### src/rtl/fifo_rd_ctrl_pkg.sv
// Shared definitions for the FIFO read-side controller:
// default geometry and output-buffer state encodings.
package fifo_rd_ctrl_pkg;

   localparam int DEF_DEEP  = 8;
   localparam int DEF_WIDTH = 8;
   localparam int DEF_SYNC  = 2;
   localparam int DEF_AE    = 2;

   localparam int OB_DEPTH  = 2;

   typedef enum logic [1:0] {
      S_EMPTY = 2'd0,
      S_ONE   = 2'd1,
      S_TWO   = 2'd2
   } ob_state_e;

endpackage

### src/rtl/fifo_rd_ctrl_if.sv
// Memory read port plus consumer handshake of the read controller.
// master = controller side, slave = memory/consumer side.
interface fifo_rd_ctrl_if #(
   parameter int DEEP  = 8,
   parameter int WIDTH = 8
);

   logic             pop;
   logic [DEEP-1:0]  mem_raddr;
   logic [WIDTH-1:0] mem_rdata;
   logic             en;
   logic [WIDTH-1:0] dout;
   logic             dout_valid;

   modport master (
      output pop,
      output mem_raddr,
      output dout,
      output dout_valid,
      input  mem_rdata,
      input  en
   );

   modport slave (
      input  pop,
      input  mem_raddr,
      input  dout,
      input  dout_valid,
      output mem_rdata,
      output en
   );

endinterface

### src/rtl/fifo_rd_ctrl_gray2bin.sv
// Gray to binary converter; bit i is the XOR of all gray bits at or above i.
module fifo_rd_ctrl_gray2bin #(
   parameter int N = 9
) (
   input  logic [N-1:0] gray_i,
   output logic [N-1:0] bin_o
);

   for (genvar i = 0; i < N; i++) begin : g_bit
      assign bin_o[i] = ^gray_i[N-1:i];
   end

endmodule

### src/rtl/fifo_rd_ctrl.sv
// FIFO read-side controller: read pointer, write-pointer sync, Empty/level,
// and a 2-entry first-word-fall-through buffer over a 1-cycle memory.
module fifo_rd_ctrl
   import fifo_rd_ctrl_pkg::*;
#(
   parameter int DEEP        = DEF_DEEP,
   parameter int WIDTH       = DEF_WIDTH,
   parameter int SYNC_STAGES = DEF_SYNC,
   parameter int AE_THRESH   = DEF_AE
) (
   input  logic           clk,
   input  logic           arst,
   input  logic [DEEP:0]  address_w,
   output logic [DEEP:0]  address_r,
   output logic           Empty,
   output logic [DEEP:0]  level,
   output logic           almost_empty,
   fifo_rd_ctrl_if.master bus
);

   localparam int PW = DEEP + 1;

   logic [PW-1:0]    rd_bin_q, rd_bin_d;
   logic [PW-1:0]    wsync;
   logic [PW-1:0]    wbin_sync;
   logic             inflight_q, inflight_d;
   ob_state_e        state_q, state_d;
   logic [WIDTH-1:0] head_q, head_d;
   logic [WIDTH-1:0] skid_q, skid_d;
   logic [1:0]       ob_cnt;
   logic [2:0]       occ;
   logic             accept;
   logic             ret;
   logic             pop;

   if (SYNC_STAGES == 0) begin : g_nosync
      assign wsync = address_w;
   end else begin : g_sync
      logic [PW-1:0] sync_q [SYNC_STAGES];

      always_ff @(posedge clk) begin
         if (arst) begin
            for (int i = 0; i < SYNC_STAGES; i++) begin
               sync_q[i] <= '0;
            end
         end else begin
            sync_q[0] <= address_w;
            for (int i = 1; i < SYNC_STAGES; i++) begin
               sync_q[i] <= sync_q[i-1];
            end
         end
      end

      assign wsync = sync_q[SYNC_STAGES-1];
   end

   fifo_rd_ctrl_gray2bin #(
      .N (PW)
   ) u_g2b (
      .gray_i (wsync),
      .bin_o  (wbin_sync)
   );

   assign address_r    = rd_bin_q ^ (rd_bin_q >> 1);
   assign Empty        = (address_r == wsync);
   assign level        = wbin_sync - rd_bin_q;
   assign almost_empty = (level <= PW'(AE_THRESH));

   assign ob_cnt = state_q;
   assign ret    = inflight_q;
   assign accept = bus.en & bus.dout_valid;
   assign occ    = {1'b0, ob_cnt} + {2'b00, inflight_q};

   // Buffered plus in-flight words never exceed the two buffer slots.
   assign pop = !Empty & !arst &
                ((occ < 3'(OB_DEPTH)) |
                 ((occ == 3'(OB_DEPTH)) & accept));

   assign bus.pop        = pop;
   assign bus.mem_raddr  = rd_bin_q[DEEP-1:0];
   assign bus.dout       = head_q;
   assign bus.dout_valid = (state_q != S_EMPTY);

   assign rd_bin_d   = rd_bin_q + PW'(pop);
   assign inflight_d = pop;

   always_comb begin
      state_d = state_q;
      head_d  = head_q;
      skid_d  = skid_q;
      unique case (state_q)
         S_EMPTY: begin
            if (ret) begin
               state_d = S_ONE;
               head_d  = bus.mem_rdata;
            end
         end
         S_ONE: begin
            if (ret && accept) begin
               head_d = bus.mem_rdata;
            end else if (ret) begin
               state_d = S_TWO;
               skid_d  = bus.mem_rdata;
            end else if (accept) begin
               state_d = S_EMPTY;
            end
         end
         S_TWO: begin
            if (accept) begin
               head_d = skid_q;
               if (ret) begin
                  skid_d = bus.mem_rdata;
               end else begin
                  state_d = S_ONE;
               end
            end
         end
         default: begin
            state_d = S_EMPTY;
         end
      endcase
   end

   always_ff @(posedge clk) begin
      if (arst) begin
         rd_bin_q   <= '0;
         inflight_q <= 1'b0;
         state_q    <= S_EMPTY;
         head_q     <= '0;
         skid_q     <= '0;
      end else begin
         rd_bin_q   <= rd_bin_d;
         inflight_q <= inflight_d;
         state_q    <= state_d;
         head_q     <= head_d;
         skid_q     <= skid_d;
      end
   end

endmodule

### src/flat_wrapper.sv
// flat-port wrapper written by rule: the top's interface ports become plain ports
module fifo_rd_ctrl_flat import fifo_rd_ctrl_pkg::*;
#(
   parameter int DEEP        = DEF_DEEP,
   parameter int WIDTH       = DEF_WIDTH,
   parameter int SYNC_STAGES = DEF_SYNC,
   parameter int AE_THRESH   = DEF_AE
)
  (clk, arst, address_w, address_r, Empty, level, almost_empty, bus_pop, bus_mem_raddr, bus_dout, bus_dout_valid, bus_mem_rdata, bus_en);
  fifo_rd_ctrl_if #(.DEEP(DEEP), .WIDTH(WIDTH)) bus_i ();
  input  logic clk;
  input  logic arst;
  input  logic [DEEP:0] address_w;
  output logic [DEEP:0] address_r;
  output logic Empty;
  output logic [DEEP:0] level;
  output logic almost_empty;
  output wire logic [$bits(bus_i.pop)-1:0] bus_pop;
  output wire logic [$bits(bus_i.mem_raddr)-1:0] bus_mem_raddr;
  output wire logic [$bits(bus_i.dout)-1:0] bus_dout;
  output wire logic [$bits(bus_i.dout_valid)-1:0] bus_dout_valid;
  input wire logic [$bits(bus_i.mem_rdata)-1:0] bus_mem_rdata;
  input wire logic [$bits(bus_i.en)-1:0] bus_en;
  assign bus_pop = bus_i.pop;
  assign bus_mem_raddr = bus_i.mem_raddr;
  assign bus_dout = bus_i.dout;
  assign bus_dout_valid = bus_i.dout_valid;
  assign bus_i.mem_rdata = bus_mem_rdata;
  assign bus_i.en = bus_en;
  fifo_rd_ctrl #(.DEEP(DEEP), .WIDTH(WIDTH), .SYNC_STAGES(SYNC_STAGES), .AE_THRESH(AE_THRESH)) u_core (.clk(clk), .arst(arst), .address_w(address_w), .address_r(address_r), .Empty(Empty), .level(level), .almost_empty(almost_empty), .bus(bus_i));
endmodule
### config.mk
export PLATFORM = asap7
export DESIGN_NAME = fifo_rd_ctrl_flat
export DESIGN_NICKNAME = d
export VERILOG_FILES = /design/src/rtl/fifo_rd_ctrl_pkg.sv /design/src/rtl/fifo_rd_ctrl_if.sv /design/src/rtl/fifo_rd_ctrl_gray2bin.sv /design/src/rtl/fifo_rd_ctrl.sv /design/src/flat_wrapper.sv
export SDC_FILE = /design/constraint.sdc
export NUM_CORES = 1
export LEC_CHECK = 0
export BUFFER_PORTS_ARGS = -buffer_cell BUFx2_ASAP7_75t_R
export CORE_ASPECT_RATIO = 0.8
export CORE_MARGIN = 0.5
export CORE_UTILIZATION = 30
export CORNER = BC
export CTS_CLUSTER_SIZE = 25
export DETAILED_ROUTE_END_ITERATION = 10
export GPL_TIMING_DRIVEN = 0
export PLACE_DENSITY = 0.54
export SETUP_SLACK_MARGIN = 20.0
export SLEW_MARGIN = 10
export SYNTH_ARGS = -nofsm -noshare
export SYNTH_HDL_FRONTEND = slang
export SYNTH_SLANG_ARGS = --single-unit
### constraint.sdc
# times in ps, capacitances in fF
create_clock -name clk -period 800 [get_ports clk]
set_input_delay 160 -clock clk [delete_from_list [all_inputs] [get_ports clk]]
set_output_delay 160 -clock clk [all_outputs]
set_load 2 [all_outputs]
==> flow_summary.ini <==
[outcome]
outcome = finished clean

[route]
ant_nets = 0
drt_iter0_drc = 76
drt-wirelength-per-cell_um = 1.63
num_vias = 2690
drcViolationCount = 0
viasPerCell = 6.02
dr.pass1.iters = 3
drt-total-wl_um = 730

[yosys]
yosysWarningCount = 1
syn_inst = 307
syn_area_per_cell_sq_um = 0.133
synth_ff_type = DFFHQNx1
synthesis.area_sq_um = 40.7
synth_top_area_share_pct = 33.0
mappedNetlistNets = 328
ys_ff_latch = 46
synthArstFlopShare_pct = 0
yosysSeqAreaShare_pct = 33.0
ys_types = 37
synth_area_leader_cell = DFFHQNx1
synthTopCellsByArea = DFFHQNx1, XNOR2x2, OA211x2

[finish]
design_area_sq_um = 47.9
diodes = 0
area_growth_pct = 17.8
layout_common_cells = BUFx2, DFFHQNx1, INVx1
finish.net_count = 391
instances_no_fill = 447
layout_commonest_cell = BUFx2
utilization_pct = 36.0
drive_above_1_share_pct = 51.8

[placement]
pre_cts_ws_ps = 262
place_hpwl_um = 583
dp_cells = 439
post_dp_cell_area_sq_um = 47.0
portBuffers = 56
place.gp.congestion = 0.526

[floorplanning]
die_w_um = 14.0
boundaryPins = 58
die_h_um = 11.4
core_sq_um = 133
start_util_pct = 30.6
die-area_sq_um = 160
placementRows = 38

[setup_path]
reg2reg_from = u_core.rd_bin_q[1]$_SDFF_PP0_
endpoint_kind = primary output
crit_path_start = u_core.g_sync.sync_q[0][16]$_SDFF_PP0_
crit_required_ps = 640
worst-endpoint-arrival_ps = 426
path_class = register to primary output
cp_max_fo = 10
startpoint_type = register

[sta]
period_share_pct = 73.3
whs_ps = 31.1
setup_ws_ps = 214
finalHoldViolCount = 0
rsz0062_at_grt = no
min_period_ps = 586
clock_skew_ps = 2.23
slew_violations = 0
tightest_slew_ps = 59.5
fmax_mhz = 1710
slew_headroom_pct = 81.4
fin_tns_setup_ps = 0
finalSetupViolations = 0

[global_routing]
grt_max_degree = 14
globalRouteOverflowTotal = 0
grt_pass1_wl_mm = 1.21
track_usage_pct = 5.81
grt_pass1_vias = 2612

[clock_network]
tritoncts = done
cts_hold_buf = 0
cts_made_buffers = 5
root_buffer = BUFx4
cts_buffer_depth = 2
clock_sinks = 46
cts_resized = 0
insertion_delay_ps = 42
path_clk_slew_ps = 18
cts_setup_buffers = 0
cts-htree-levels = 2

[hold_path]
hold_path_class = register to register
worstHoldStart = u_core.g_sync.sync_q[0][5]$_SDFF_PP0_

[power]
vdd_drop_max_v = 0.00115
p_leak_nw = 32.6
power_density_nw_per_um2 = 5110
power.total_uw = 245

[job]
drv_cap = 0
[worst paths after layout]
| path | slack [ps] | endpoint | cells past startpoint |
|---|---|---|---|
| worst max register to register | 494 | u_core.rd_bin_q[8]$_SDFF_PP0_ | 9 |
| worst min register to register | 31 | u_core.g_sync.sync_q[0][14]$_SDFF_PP0_ | 1 |
| worst max-delay path | 214 | almost_empty | 14 |
| worst min-delay path | 31 | u_core.g_sync.sync_q[0][14]$_SDFF_PP0_ | 1 |
[final cells by class]
cell class,instances,area (sq um)
fillers,664,85.0
multi-input cells,208,24.2
flip-flops and latches,46,13.4
repair buffers,56,4.08
well taps,76,2.22
inverters,36,1.57
plain buffers,17,1.50
clock buffers,8,0.933
[kinds of logic (layout without fill, tap and decap cells)]
logic type / after synthesis / after routing / share of synthesized area, %
adders and majority gates: 4 / 4 / 1.47
xor gates and xnor gates: 46 / 46 / 18.3
AOI/OAI and AO/OA: 68 / 68 / 19.5
and+or+nand+nor: 90 / 90 / 20.1
buffers and inverters: 53 / 117 / 7.56
DFF: 46 / 46 / 33.0
[flip-flops by register name, summed over array words and instances (netlist names)]
signal / cells
u_core.rd_bin_q: 9
u_core.ob_cnt: 2
u_core.skid_q: 8
u_core.g_sync.sync_q: 18
u_core.bus.dout: 8
u_core.inflight_q: 1
[worst max-delay path: stages, from the launching register on]
cell	delay, ps
DFFHQNx1	44
XOR2x2	41
XNOR2x2	36
XNOR2x2	35
XNOR2x2	25
NAND2x1	9
FAx1	22
INVx1	13
MAJx2	28
OA21x2	21
OA211x2	27
AOI211x1	15
XOR2x1	21
AND5x2	27
BUFx2	15
[synth_stat cells (all sizes together) (8+ instances only)]
master / count
AND2: 22
AO21: 11
BUF: 17
DFFHQN: 46
INV: 36
NAND2: 28
NOR2: 22
OA21: 15
OA211: 22
OR3: 8
XNOR2: 30
XOR2: 16
[routing by layer]
layer  vias to the layer above  global-route usage (%)  wire length [um]
M7                           -                       0                 0
M6                           0                       0                 0
M5                           0                    2.36                30
M4                          38                    1.87                50
M3                         114                    9.85               313
M2                        1420                    14.7               336
M1                        1118                       -                 -
[report_power, final]
group          total [mW]  leakage, nW  switching [mW]  internal [mW]
Combinational      0.0906         24.4          0.0417         0.0489
Sequential         0.0991         7.48         0.00523         0.0938
Clock              0.0554        0.739          0.0274         0.0280
Total               0.245         32.6          0.0743          0.171
Note: power is estimated with default switching activity, not from simulation.
